[config.mk]
export PLATFORM = ihp-sg13g2
export DESIGN_NAME = mux4_rr_arbiter_flat
export DESIGN_NICKNAME = d
export VERILOG_FILES = /design/src/rtl/mux4_rr_arbiter_if.sv /design/src/rtl/mux4_rr_arbiter.sv /design/src/flat_wrapper.sv
export SDC_FILE = /design/constraint.sdc
export NUM_CORES = 1
export LEC_CHECK = 0
export ABC_AREA = 1
export BUFFER_PORTS_ARGS = -buffer_cell sg13g2_buf_4
export CAP_MARGIN = 5
export CELL_PAD_IN_SITES_DETAIL_PLACEMENT = 0
export CELL_PAD_IN_SITES_GLOBAL_PLACEMENT = 1
export CORE_AREA = 18 18 81 84
export CTS_CLUSTER_DIAMETER = 30
export CTS_CLUSTER_SIZE = 8
export DETAILED_ROUTE_END_ITERATION = 8
export DIE_AREA = 0 0 99 102
export HOLD_SLACK_MARGIN = 0.1
export PLACE_DENSITY = 0.77
export SLEW_MARGIN = 5
export SYNTH_ARGS = -nofsm -noshare
export SYNTH_HDL_FRONTEND = slang
export SYNTH_SLANG_ARGS = --single-unit
[constraint.sdc]
create_clock -name Clk -period 2.85 [get_ports Clk]
set_input_delay 0.4275 -clock Clk [delete_from_list [all_inputs] [get_ports Clk]]
set_output_delay 0.4275 -clock Clk [all_outputs]
set_load 0.02 [all_outputs]
[src/rtl/mux4_rr_arbiter_if.sv]
`default_nettype none
// +--------------------------------------------------------------------------+
// | Module  : mux4_rr_arbiter_if                                             |
// | Brief   : Request/grant bundle between four requesters and the arbiter.  |
// | Revision: 1.0 - initial release                                          |
// +--------------------------------------------------------------------------+
interface mux4_rr_arbiter_if;
  logic [3:0] Req;
  logic [3:0] Done;
  logic [3:0] Gnt;
  logic [1:0] Sel;
  logic       Busy;
  logic       Timeout;

  modport master (
    output Req,
    output Done,
    input  Gnt,
    input  Sel,
    input  Busy,
    input  Timeout
  );

  modport slave (
    input  Req,
    input  Done,
    output Gnt,
    output Sel,
    output Busy,
    output Timeout
  );
endinterface
`default_nettype wire

[src/rtl/mux4_rr_arbiter.sv]
`default_nettype none
// +--------------------------------------------------------------------------+
// | Module  : mux4_rr_arbiter                                                |
// | Brief   : Round-robin owner of a shared 4:1 mux; optional hold timeout   |
// |           enabled by defining MUX4_ARB_TIMEOUT_EN.                       |
// | Revision: 1.0 - initial release                                          |
// +--------------------------------------------------------------------------+
module mux4_rr_arbiter #(
  parameter int HOLD_MAX = 8,
  parameter int CNT_W    = 8
) (
  input  logic              Clk,
  input  logic              Rst_n,
  mux4_rr_arbiter_if.slave  bus
);

  typedef enum logic [1:0] {
    S_IDLE  = 2'd0,
    S_GRANT = 2'd1,
    S_GAP   = 2'd2
  } state_t;

  generate
    if (HOLD_MAX < 2 || HOLD_MAX > 255 || (2 ** CNT_W) <= HOLD_MAX) begin : g_param_check
      $error("mux4_rr_arbiter: illegal HOLD_MAX/CNT_W combination");
    end
  endgenerate

  state_t     r_state;
  state_t     w_state_nxt;
  logic [3:0] r_gnt;
  logic [3:0] w_gnt_nxt;
  logic [1:0] r_sel;
  logic [1:0] w_sel_nxt;
  logic       r_busy;
  logic       w_busy_nxt;
  logic       r_timeout;
  logic       w_timeout_nxt;
  logic [1:0] r_ptr;
  logic [1:0] w_ptr_nxt;

  logic [7:0] w_req_dbl;
  logic [3:0] w_req_rot;
  logic [1:0] w_off;
  logic [1:0] w_winner;
  logic       w_release;
  logic       w_expire;

  // Rotate requests so the pointer position becomes bit 0, then pick the lowest set bit.
  always_comb begin
    w_req_dbl = {bus.Req, bus.Req};
    w_req_rot = w_req_dbl[r_ptr +: 4];
    if (w_req_rot[0])      w_off = 2'd0;
    else if (w_req_rot[1]) w_off = 2'd1;
    else if (w_req_rot[2]) w_off = 2'd2;
    else                   w_off = 2'd3;
    w_winner = r_ptr + w_off;
  end

  // r_sel names the owner for the whole GRANT state.
  assign w_release = bus.Done[r_sel] | ~bus.Req[r_sel];

`ifdef MUX4_ARB_TIMEOUT_EN
  logic [CNT_W-1:0] r_cnt;

  always_ff @(posedge Clk) begin
    if (!Rst_n) begin
      r_cnt <= '0;
    end else if (r_state == S_GRANT) begin
      r_cnt <= r_cnt + 1'b1;
    end else begin
      r_cnt <= '0;
    end
  end

  assign w_expire = (r_cnt == CNT_W'(HOLD_MAX - 1)) && !w_release;
`else
  assign w_expire = 1'b0;
`endif

  always_ff @(posedge Clk) begin
    if (!Rst_n) begin
      r_state   <= S_IDLE;
      r_gnt     <= 4'b0000;
      r_sel     <= 2'd0;
      r_busy    <= 1'b0;
      r_timeout <= 1'b0;
      r_ptr     <= 2'd0;
    end else begin
      r_state   <= w_state_nxt;
      r_gnt     <= w_gnt_nxt;
      r_sel     <= w_sel_nxt;
      r_busy    <= w_busy_nxt;
      r_timeout <= w_timeout_nxt;
      r_ptr     <= w_ptr_nxt;
    end
  end

  always_comb begin
    w_state_nxt   = r_state;
    w_gnt_nxt     = r_gnt;
    w_sel_nxt     = r_sel;
    w_busy_nxt    = r_busy;
    w_timeout_nxt = 1'b0;
    w_ptr_nxt     = r_ptr;
    case (r_state)
      S_IDLE: begin
        if (|bus.Req) begin
          w_gnt_nxt   = 4'b0001 << w_winner;
          w_sel_nxt   = w_winner;
          w_busy_nxt  = 1'b1;
          w_state_nxt = S_GRANT;
        end
      end
      S_GRANT: begin
        if (w_release || w_expire) begin
          w_gnt_nxt     = 4'b0000;
          w_busy_nxt    = 1'b0;
          w_ptr_nxt     = r_sel + 2'd1;
          w_timeout_nxt = w_expire;
          w_state_nxt   = S_GAP;
        end
      end
      S_GAP: begin
        w_state_nxt = S_IDLE;
      end
      default: begin
        w_state_nxt = S_IDLE;
      end
    endcase
  end

  assign bus.Gnt     = r_gnt;
  assign bus.Sel     = r_sel;
  assign bus.Busy    = r_busy;
  assign bus.Timeout = r_timeout;

endmodule
`default_nettype wire

[src/flat_wrapper.sv]
// flat-port wrapper written by rule: the top's interface ports become plain ports
module mux4_rr_arbiter_flat 
#(
  parameter int HOLD_MAX = 8,
  parameter int CNT_W    = 8
)
  (Clk, Rst_n, bus_Req, bus_Done, bus_Gnt, bus_Sel, bus_Busy, bus_Timeout);
  mux4_rr_arbiter_if bus_i ();
  input  logic Clk;
  input  logic Rst_n;
  input wire logic [$bits(bus_i.Req)-1:0] bus_Req;
  input wire logic [$bits(bus_i.Done)-1:0] bus_Done;
  output wire logic [$bits(bus_i.Gnt)-1:0] bus_Gnt;
  output wire logic [$bits(bus_i.Sel)-1:0] bus_Sel;
  output wire logic [$bits(bus_i.Busy)-1:0] bus_Busy;
  output wire logic [$bits(bus_i.Timeout)-1:0] bus_Timeout;
  assign bus_i.Req = bus_Req;
  assign bus_i.Done = bus_Done;
  assign bus_Gnt = bus_i.Gnt;
  assign bus_Sel = bus_i.Sel;
  assign bus_Busy = bus_i.Busy;
  assign bus_Timeout = bus_i.Timeout;
  mux4_rr_arbiter #(.HOLD_MAX(HOLD_MAX), .CNT_W(CNT_W)) u_core (.Clk(Clk), .Rst_n(Rst_n), .bus(bus_i));
endmodule
Word-level counts from Yosys, hierarchy flattened
Index checks and enable logic that the tools add are counted.

cells by class
  reduce and logical (&&, ||, !) cells = 7
  multiply operators = 0
  shift operators = 2
  magnitude comparators = 1
  divide/modulo/power cells = 0
  add/subtract/negate cells = 2
  multiplexer cells = 16
  equality and inequality tests = 3
  bitwise gates (word level) = 2

operator list
  cell                                                                      count
  2-bit two-way mux                                                         4
  4-bit two-way mux                                                         2
  4-bit one-hot mux with 2 select lines                                     1
  8-bit by 3-bit indexed part select with 3-bit output                      1
  2-bit AND reduction                                                       3
  1-bit two-way mux                                                         5
  1-bit binary-select mux with 2-bit select                                 2
  2-bit by 1-bit inequality test with 1-bit output (second input constant)  2
  2-bit one-hot mux with 2 select lines                                     1
  4-bit OR reduction                                                        1
  1-bit by 2-bit left shift with 4-bit output (first input constant)        1
  2-bit by 3-bit < comparator with 1-bit output (second input constant)     1
  3-bit AND reduction                                                       1
  2-bit by 1-bit adder with 2-bit output (second input constant)            1
  2-bit adder                                                               1
  2-bit by 1-bit equality test with 1-bit output (second input constant)    1
  2-bit zero test                                                           1
  1-bit one-hot mux with 2 select lines                                     1
  2-bit nonzero test                                                        1
  1-bit NOT                                                                 1
  1-bit bitwise OR                                                          1

storage, ports and cells
  input port bits = 10
  latch bits = 0
  memories = 0
  word-level logic and storage cells = 38
  output and inout port bits = 8
  bits in registers = 11
  ROM bits = 0
  bits in writable memories = 0

Logic depth before layout (Yosys ltp)
Gate-level depths: netlist (run 1).

  depth after elaboration = 8
  depth in mapped cells = 13
  depth with buffers taken out = 12

Least setup slack after synthesis (run 1)
OpenSTA, ideal clock, no wires.

  path kind = in2reg
  from = input bus_Req[3]
  to = register u_core.r_gnt[0], in the netlist u_core.bus.Gnt[0]
  data required time = 2.730 ns
  library setup time = 0.120 ns
  cell stages on the path = 10
  slack = 1.660 ns
  data arrival time = 1.070 ns
  path buffers = 1
  cells stage by stage = nand2_1 -> o21ai_1 -> nand2_1 -> nand3_1 -> buf_2 -> nand2_1 -> inv_1 -> nand2_1 -> nor2b_1 -> nor2b_1

on the way
  longest elaborated chain between the ends = 8
  elaborated cells between the ends (all ways) = 16
  classes of those cells = 1 x add/sub; 2 x eq/ne; 2 x shift; 7 x mux; 2 x bitwise; 2 x reduce/logical

ends and longest elaborated chain
  item                                                  RTL line                RTL
  start: declaration                                    flat_wrapper.sv:11      input wire logic [$bits(bus_i.Req)-1:0] bus_Req;
  8-bit by 3-bit indexed part select with 3-bit output  mux4_rr_arbiter.sv:52   w_req_rot = w_req_dbl[r_ptr +: 4];
  1-bit two-way mux                                     mux4_rr_arbiter.sv:55   else if (w_req_rot[2]) w_off = 2'd2;
  2-bit two-way mux                                     mux4_rr_arbiter.sv:54   else if (w_req_rot[1]) w_off = 2'd1;
  2-bit two-way mux                                     mux4_rr_arbiter.sv:53   if (w_req_rot[0]) w_off = 2'd0;
  2-bit adder                                           mux4_rr_arbiter.sv:57   w_winner = r_ptr + w_off;
  1-bit by 2-bit left shift with 4-bit output           mux4_rr_arbiter.sv:109  w_gnt_nxt = 4'b0001 << w_winner;
  4-bit two-way mux                                     mux4_rr_arbiter.sv:108  if (|bus.Req) begin
  4-bit one-hot mux with 2 select lines                 mux4_rr_arbiter.sv:106  case (r_state)
  end signal: assignment                                mux4_rr_arbiter.sv:91   r_gnt <= w_gnt_nxt;
  end: declaration                                      mux4_rr_arbiter.sv:31   logic [3:0] r_gnt;

Parallel ways exist; a longest one is shown, timed or not. The select of a mux whose other input is x is not followed.
A chain may end at the register's enable or synchronous reset.

Worst setup path in the final report (run 1)
  from = register u_core.r_ptr[0]
  to = register u_core.r_gnt[2], in the netlist u_core.bus.Gnt[2]

on the way
  longest elaborated chain between the ends = 8

ends and longest elaborated chain
  item                                                  RTL line                RTL
  start: declaration                                    mux4_rr_arbiter.sv:39   logic [1:0] r_ptr;
  start signal: assignment                              mux4_rr_arbiter.sv:95   r_ptr <= w_ptr_nxt;
  8-bit by 3-bit indexed part select with 3-bit output  mux4_rr_arbiter.sv:52
  1-bit two-way mux                                     mux4_rr_arbiter.sv:55
  2-bit two-way mux                                     mux4_rr_arbiter.sv:54
  2-bit two-way mux                                     mux4_rr_arbiter.sv:53
  2-bit adder (*)                                       mux4_rr_arbiter.sv:57
  1-bit by 2-bit left shift with 4-bit output (*)       mux4_rr_arbiter.sv:109
  4-bit two-way mux (*)                                 mux4_rr_arbiter.sv:108
  4-bit one-hot mux with 2 select lines (*)             mux4_rr_arbiter.sv:106

Every way passes the cells marked *; elsewhere a longest branch is shown, timed or not. The select of a mux whose other input is x is not followed.

==> results of run 1 <==
worst max-delay path, delay by kind of cell (launching register included):
kind                   cells  cell delay (ps)
buffers and inverters      2              240
flip-flops                 1              240
AND/OR/NAND/NOR            9              630
AO/OA/AOI/OAI              1              130
stage by stage:
stage          hold WS, ps  power, W  setup slack, ps
2_1_floorplan          294  0.000421             1660
3_3_place_gp           307  0.000469             1430
3_5_place_dp           298  0.000471             1370
4_1_cts                317  0.000524             1490
5_1_grt                349  0.000561             1330
6_report               313  0.000521             1480
cell families after synthesis:
| group | count (synthesis) | synth area share |
|---|---|---|
| buffers and inverters | 16 | 0.103 |
| DFF | 11 | 0.378 |
| and+or+nand+nor | 70 | 0.420 |
| other | 2 | 0.0102 |
| AOI/OAI and AO/OA | 14 | 0.0891 |
worst paths after layout:
check                                     start           endpoint  cells after the start
worst max register to register  u_core.r_ptr[0]  u_core.bus.Gnt[2]                     12
worst max-delay path            u_core.r_ptr[0]  u_core.bus.Gnt[2]                     12
worst min register to register  u_core.bus.Busy    u_core.bus.Busy                      2
worst min-delay path            u_core.bus.Busy    u_core.bus.Busy                      2
sequential cells by signal, indices dropped and copies added (netlist names):
register / cells
u_core.bus.Gnt: 4
u_core.bus.Sel: 2
u_core.r_ptr: 2
u_core.r_state: 2
u_core.bus.Busy: 1
report_power, final:
part	switching [W]	internal, W	total, W
combinational	0.000113	0.0000868	0.000200
clock	0.0000329	0.0000221	0.0000552
sequential	0.0000154	0.000250	0.000266
total	0.000161	0.000359	0.000521
metal layers:
| layer | share of wire | wire, um |
|---|---|---|
| Metal2 | 0.62 | 1490 |
| Metal3 | 0.38 | 914 |
| Metal4 | 0.0045 | 11 |
| Metal5 | 0 | 0 |
layout make-up:
class	instances	area [um^2]
fill	275	2290
multi-input combinational	84	726
timing repair buffer	18	247
clock inverter	1	5.44
clock buffer	3	27.2
sequential	11	539
tie	12	87.1
inverter	13	85.3
cells in the final DEF, fill, tap and decap left out:
cell type  instances
tiehi             11
o21ai_1            6
nand2_2            6
inv_1             12
buf_2              3
dfrbpq_1          11
nand3b_1           2
nor2_2             2
buf_1              2
nand2b_1           1
nand3_1            8
inv_2              1
nor2b_2            1
nand2b_2           1
a21oi_1            8
nor2b_1           12
buf_4             16
nand2_1           26
nor2_1            11
inv_8              1
tielo              1
cell usage after synthesis:
cell	number
buf_2	1
dfrbpq_1	11
nor2_2	2
nand3_1	8
buf_1	1
tielo	1
buf_16	1
nand2b_1	1
nor2b_2	1
nor2_1	11
nand3b_1	2
nand2b_2	1
inv_2	1
nand2_2	6
a21oi_1	8
inv_1	11
o21ai_1	6
nor2b_1	12
tiehi	1
nand2_1	26
inv_8	1
==> impl_results.md, run 1 <==
* Status: finished, final reports clean
* DR iter-0 viols at 26
* CTS-repair resized insts at 0
* Final core occ at 0.428
* Critical-path cell list: buf_1, inv_8, o21ai_1, nand2_1, nand2_2, nand2_2, nand2_1, nand2_1, nor2_1, nor2b_1, nor2b_1, nor2b_1
* GRT busiest layer: Metal2
* Leading post-synthesis cells by cell area: dfrbpq_1 38%, nand2_1 13%, nor2b_1 7.6%, nor2_1 5.6%, a21oi_1 5.1%
* Std cell rows at 17
* Io pins at 18
* Avg WL per Cell at ~17 um
* Leakage at around 150 nW
* Dpl cell area at about 0.0017 mm^2
* Post-Syn Area at approximately 0.0014 mm^2
* # hold bufs at CTS at 0
* H-Tree Depth at 1
* Root Driver: buf_2
* Crit. End Element: register
* Slowest cell on the critical path: dfrbpq_1
* Fmax at 0.731 GHz
* Critical path required time at just under 3000 ps
* Tightest Hold Check Type: register to register
* Final HPWL from detailed placement at around 2.1 mm
* DRC violations left at 0
* Port bufs at 16
* Final period util at 0.480
* Distinct cells, synth at 21
* Global route total overflow at 0
* Worst Tran Pin Value at approximately 260 ps
* Maximum vdd drop at approximately 1.7 mV
* Post-Synthesis Cells at between 100 and 150
* Nets at about 150
* Critical path class: register to register
* Routed via count at a little under 700
* CP Launch Type: register
* Worst skew pair latency at ~160 ps
* Starting density of the core at 0.356
* Register clock-pin slew on the reported worst setup and hold paths at 70 ps
* Placed Cells at between 100 and 150
* Ys Warns at 1
* Diode count at 0
* Largest net degree at the start of global routing at 9
* DR vias/cell at roughly 4.9
* Top-area cell type share of the netlist area at 0.378
* GR Util Metal4 at 0
* Initial antenna violation count at 0
* CTS tree: done
* Metal3 Usage GRT at 0.0498
* GRT Total Usage at 0.0367
* Power density over the cells at 303 mW/mm^2
* CTS Buf Count at 3
* Via count of the first global-routing pass at between 700 and 800
* Post-route ant nets at 0
* Die Ht at approximately 100 um
* Final std cells w/o fill at about 140
* Pre-antenna DRT Iters at 4
* CP arrival at 1410 ps
* FF-to-FF setup slack at 1480 ps
* Final hold viol count at 0
* Setup Skew at ~0.057 ps
* Metal2 Resource Use GR at 0.102
* Largest stage delay, worst path at ~240 ps
* Cell taking the most area after synthesis: dfrbpq_1
* Number of setup buffers added after CTS at 0
* Sink Count at 11
* Tap cells at 0
* CP max FO at 7
* Fraction of layout cells with a size suffix above 1 at 0.218
* Slew HR at 0.896
* Pins over their fanout limit at 0
* Max Cap Violations at 0
* Sum of negative setup slack at 0 ps
* Clock tree buffer depth at 2
* Core area at around 0.004 mm^2
* Register bit total from synthesis at 11
* Finish-stage setup viols at 0
* Die Wd at 99 um
* Post-layout min period at 1370 ps
* Layout area overhead at 20.4%
* WL final at between 2 and 2.5 mm
* Die footprint at roughly 0.010 mm^2
* Slew Limit Fails at 0
* Syn_area_per_cell at ~13 um^2
* First-pass GRT wire length at 4.14 mm
* Post-synthesis sequential area ratio at 0.378
* Finished Cell Area at around 0.0017 mm^2
* RSZ-0062 raised after global routing: false
* Placer Congestion at 0.465
No activity file was read; power rests on OpenSTA's default activity.
==> run 2: changes to the inputs <==
clock period = 1.3 ns   (was 2.85 ns; I/O delays follow)
==> run 2 against run 1 <==
  * Sequential cell count stayed put
  * Critical path depth is 1 lower
  * Power up 120%
  * First-iteration DRC count is 50% higher
  * Global-route usage increased by 0.17 points
  * Non-clock buffer count rose by 1
  * Count of clock-buffer cells in the layout stayed put
  * Clock power up 120%
  * Cell count rose by 0.70%
  * Via count increased by 4.0%
  * Routed wire length up 5.2%
  * Highest routed layer unchanged
==> impl_results.md, run 2 (synthesized netlist as in run 1, its figures left out) <==
* Most common cell after layout, fill and taps aside: nand2_1
* Pins over their fanout limit at 0
* CP max FO at 7
* Fmax at around 0.86 GHz
* Routed via count at around 700
* RSZ-0062 raised after global routing: false
* Crit. End Element: register
* Layout area overhead at 21.1%
* Post-Place Worst Slack at a little under 100 ps
* Die footprint at roughly 0.010 mm^2
* Largest net degree at the start of global routing at 9
* Worst Tran Pin Value at about 170 ps
* Leakage at 147 nW
* Power density over the cells at 664 mW/mm^2
* Via count of the first global-routing pass at 778
* Final hold viol count at 0
* Final Hold Slack at 184 ps
* Starting density of the core at 0.356
* Commonest non-fill, non-tap cells in the layout: 26 x nand2_1, 16 x buf_4, 12 x inv_1, 12 x nor2b_1
* Nets at roughly 150
* WL final at about 2.5 mm
* GRT Total Usage at 0.0384
* Root Driver: buf_2
* Tightest Hold Check Type: input pin to register
* Fraction of layout cells with a size suffix above 1 at 0.231
* Clock tree buffer depth at 2
* Maximum vdd drop at around 8.7 mV
* DRC violations left at 0
* Register clock-pin slew on the reported worst setup and hold paths at ~70 ps
* Slew HR at 0.933
* Status: finished, final reports clean
* Pre-antenna DRT Iters at 4
* Std cell rows at 17
* Port bufs at 16
* First-pass GRT wire length at approximately 4.4 mm
* H-Tree Depth at 1
* Sum of negative setup slack at 0 ps
* Post-layout min period at 1160 ps
* DR vias/cell at ~5.0
* Final WS setup at between 100 and 150 ps
* Diode count at 0
* Die Wd at roughly 100 um
* Post-route ant nets at 0
* Finished Cell Area at approximately 0.0017 mm^2
* CTS tree: done
* Final period util at 0.894
* Tap cells at 0
* Max Cap Violations at 0
* DR iter-0 viols at 39
* Slew Limit Fails at 0
* Sink Count at 11
* Critical path class: register to register
* CP arrival at 1210 ps
* Global route total overflow at 0
* Io pins at 18
* Finish-stage setup viols at 0
* Setup Skew at 4.48 ps
* # hold bufs at CTS at 0
* Avg WL per Cell at 17.8 um
* Die Ht at 102 um
* CP Launch Type: register
* Dpl cell area at between 0.0015 and 0.002 mm^2
* CTS Buf Count at 3
* Final HPWL from detailed placement at 2.20 mm
* Worst skew pair latency at approximately 160 ps
* Largest register FFs at 4
* Initial antenna violation count at 0
* Critical path required time at between 1000 and 1500 ps
* Placer Congestion at ~0.47
* Core area at between 0.004 and 0.005 mm^2
[run 2: changes by cell type in the layout (fill, tap and decap cells not counted), sizes merged]
cell / delta
buf: +1
[run 2: final cells by class]
| type | count | area, um^2 |
|---|---|---|
| sequential | 11 | 543 |
| inverter | 13 | 85.3 |
| clock buffer | 3 | 27.2 |
| fill | 275 | 2280 |
| multi-input combinational | 84 | 726 |
| timing repair buffer | 19 | 254 |
| clock inverter | 1 | 5.44 |
| tie | 12 | 87.1 |
[run 2: what timing repair did]
| action | in CTS | in global routing |
|---|---|---|
| setup buffers | 0 | 0 |
| setup endpoints to repair | 0 | 4 |
| resized for setup | 0 | 2 |
[run 2: path summary, 6_finish.rpt]
path	from	to	slack, ps	cells past startpoint
worst max-delay path	u_core.r_ptr[0]	u_core.bus.Gnt[1]	140	11
worst max register to register	u_core.r_ptr[0]	u_core.bus.Gnt[1]	140	11
worst min-delay path	Rst_n	u_core.bus.Gnt[3]	180	2
worst min register to register	u_core.bus.Busy	u_core.bus.Busy	330	2
[run 2: power by group]
| part | internal [W] | switching, W | total [W] |
|---|---|---|---|
| sequential | 0.000552 | 0.0000405 | 0.000592 |
| clock | 0.0000485 | 0.0000714 | 0.000120 |
| combinational | 0.000192 | 0.000242 | 0.000434 |
| total | 0.000792 | 0.000354 | 0.00115 |
[run 2: per-layer routing]
layer   wire length (um)  track usage  vias to the layer above  share of wire
Metal5                 0            0                        -              0
Metal4                36      0.00141                        0          0.014
Metal3               894       0.0517                       11           0.35
Metal2              1620        0.106                      302           0.63
Metal1                 -            -                      408              -
[run 2: through the flow]
stage	cells	util	total power, W
6_report	143	0.431	0.00115
5_1_grt	143	0.431	0.00123
4_1_cts	143	0.430	0.00115
3_5_place_dp	139	0.422	0.00104
3_3_place_gp	139	0.422	0.00103
2_1_floorplan	123	-	0.000922
[run 2: worst max-delay path, stage by stage (launching register included)]
cell,delay (ps)
dfrbpq_2,260
inv_8,40
o21ai_1,140
nand2_1,90
nand2_2,50
nand2_2,80
nand2_2,50
nand2_2,70
nor2_2,60
nor2b_1,100
nor2b_1,50
nor2b_1,50
==> run 3: changes to the inputs <==
MAX_ROUTING_LAYER = Metal4   (was not set)
TNS_END_PERCENT = 50   (was not set)
==> run 3 against run 2 <==
  * Clock power is essentially flat
  * Design area did not move
  * Combinational power hardly changed
  * Die area unchanged
  * Clock skew increased by 0.60 ps
  * Critical path type unchanged
==> impl_results.md, run 3 (synthesized netlist as in run 1, its figures left out) <==
* Status: finished, final reports clean
* Finish-stage setup viols at 0
* Clock tree buffer depth at 2
* H-Tree Depth at 1
* Largest register FFs at 4
* WL final at between 2 and 3 mm
* Top cell by count, worst path: nand2_2
* Die Ht at ~100 um
* Post-layout min period at about 1200 ps
* R2r endpoint: u_core.bus.Gnt[1]
* Max Cap Violations at 0
* DRC violations left at 0
* RSZ-0062 raised after global routing: false
* Std cell rows at 17
* Commonest non-fill, non-tap cells in the layout: 26 x nand2_1, 16 x buf_4, 12 x inv_1, 12 x nor2b_1
* Tightest Hold Check Type: input pin to register
* Min-Delay Startpoint: Rst_n
* CTS tree: done
* Io pins at 18
* Final period util at 0.894
* DR vias/cell at approximately 5
* CTS Buf Count at 3
* Fraction of layout cells with a size suffix above 1 at 0.231
* Fillcell total at 275
* Die footprint at 0.0101 mm^2
* Root Driver: buf_2
* Delay-heaviest family, CP: simple AND/OR/NAND/NOR gates
* Leakage at around 150 nW
* Initial antenna violation count at 0
* Placer Congestion at approximately 0.57
* Final HPWL from detailed placement at 2.20 mm
* Worst Tran Pin Value at 170 ps
* Critical path required time at 1340 ps
* Hold EP: u_core.bus.Gnt[3]
* Slew Limit Fails at 0
* CP max FO at 7
* Crit. path cell count at 11
* Core area at 0.00401 mm^2
* Crit. End Element: register
* Die Wd at 99 um
* Sum of negative setup slack at 0 ps
* Bufs and invs on worst path at 1
* Reg-to-Reg Start: u_core.r_ptr[0]
* Crit path launch: u_core.r_ptr[0]
* Slew HR at 0.932
* GRT Total Usage at 0.0528
* Avg WL per Cell at around 18 um
* Tap cells at 0
* Maximum vdd drop at 8.68 mV
* DR iter-0 viols at 39
* Diode count at 0
* Register clock-pin slew on the reported worst setup and hold paths at approximately 70 ps
* Total Power at around 0.0011 W
* R2r worst-path depth at 11
* Post-route ant nets at 0
* Slowest cell on the critical path: dfrbpq_2
* Worst skew pair latency at 160 ps
* Critical-path cell list: inv_8, o21ai_1, nand2_1, nand2_2, nand2_2, nand2_2, nand2_2, nor2_2, nor2b_1, nor2b_1, nor2b_1
* First-pass GRT wire length at 4.36 mm
* Pins over their fanout limit at 0
* Sink Count at 11
* Number of setup buffers added after CTS at 0
* Pre-antenna DRT Iters at 4
* Power density over the cells at between 600 and 700 mW/mm^2
* Hold depth at 2
* Nets at between 150 and 200
* Largest stage delay, worst path at 260 ps
* Routed via count at roughly 700
* Global route total overflow at 0
* Layout area overhead at 21.1%
* Most common cell after layout, fill and taps aside: nand2_1
* Via count of the first global-routing pass at a little under 800
* Fmax at ~0.86 GHz
* Starting density of the core at 0.356
* Final hold viol count at 0
* CP arrival at approximately 1200 ps
* Largest net degree at the start of global routing at 9
* Setup Skew at 5.08 ps
* CP Launch Type: register
* FF-to-FF setup slack at 140 ps
* Port bufs at 16
* Critical path class: register to register
==> run 3: cell counts in the layout (fill, tap and decap cells not counted) <==
Identical to the previous run, type by type.
==> run 3: worst max path at each step <==
stage / slack, ps / end
final: 140 / u_core.bus.Gnt[1]
after global routing: 0.8 / u_core.bus.Gnt[3]
after CTS: 70 / u_core.bus.Gnt[1]
after detailed placement: 100 / u_core.bus.Gnt[1]
after global placement: 120 / u_core.bus.Gnt[1]
after floorplan: 220 / u_core.bus.Gnt[2]
==> run 3: final cells by class <==
| cell class | count | area, um^2 | share of cell area |
|---|---|---|---|
| multi-input combinational | 84 | 726 | 0.420 |
| sequential | 11 | 543 | 0.314 |
| timing repair buffer | 19 | 254 | 0.147 |
| tie | 12 | 87.1 | 0.0504 |
| inverter | 13 | 85.3 | 0.0494 |
| clock buffer | 3 | 27.2 | 0.0158 |
| clock inverter | 1 | 5.44 | 0.00315 |
==> run 3: through the flow <==
step,worst slack (ps),cells,hold WS (ps),utilization,cell area (um^2)
2_1_floorplan,222,123,282,-,1500
3_3_place_gp,119,139,291,0.422,1690
3_5_place_dp,99.3,139,318,0.422,1690
4_1_cts,72.9,143,185,0.430,1720
5_1_grt,0.848,143,181,0.431,1730
6_report,138,143,184,0.431,1730
==> run 3: what timing repair did <==
action                     4_1_cts  5_1_grt
setup endpoints to repair        0        4
gates resized for setup          0        2
hold endpoints to repair         0        0
hold buffers                     0        0
==> run 3: worst reg2reg max path: stages (launching register included) <==
cell and delay, ps:
dfrbpq_2 260, inv_8 40, o21ai_1 140, nand2_1 90
nand2_2 50, nand2_2 80, nand2_2 50, nand2_2 70
nor2_2 60, nor2b_1 100, nor2b_1 50, nor2b_1 50
==> run 3: metal layers <==
metal / global-route usage / wire length (um) / vias to the layer above
Metal1: - / - / 408
Metal2: 0.106 / 1610 / 300
Metal3: 0.0517 / 882 / 13
Metal4: 0.00141 / 42 / 0
Metal5: - / 0 / -
==> run 3: where the power goes <==
group          switching, W  total, W  internal [W]
sequential        0.0000404  0.000592      0.000552
combinational      0.000242  0.000434      0.000192
clock             0.0000717  0.000120     0.0000485
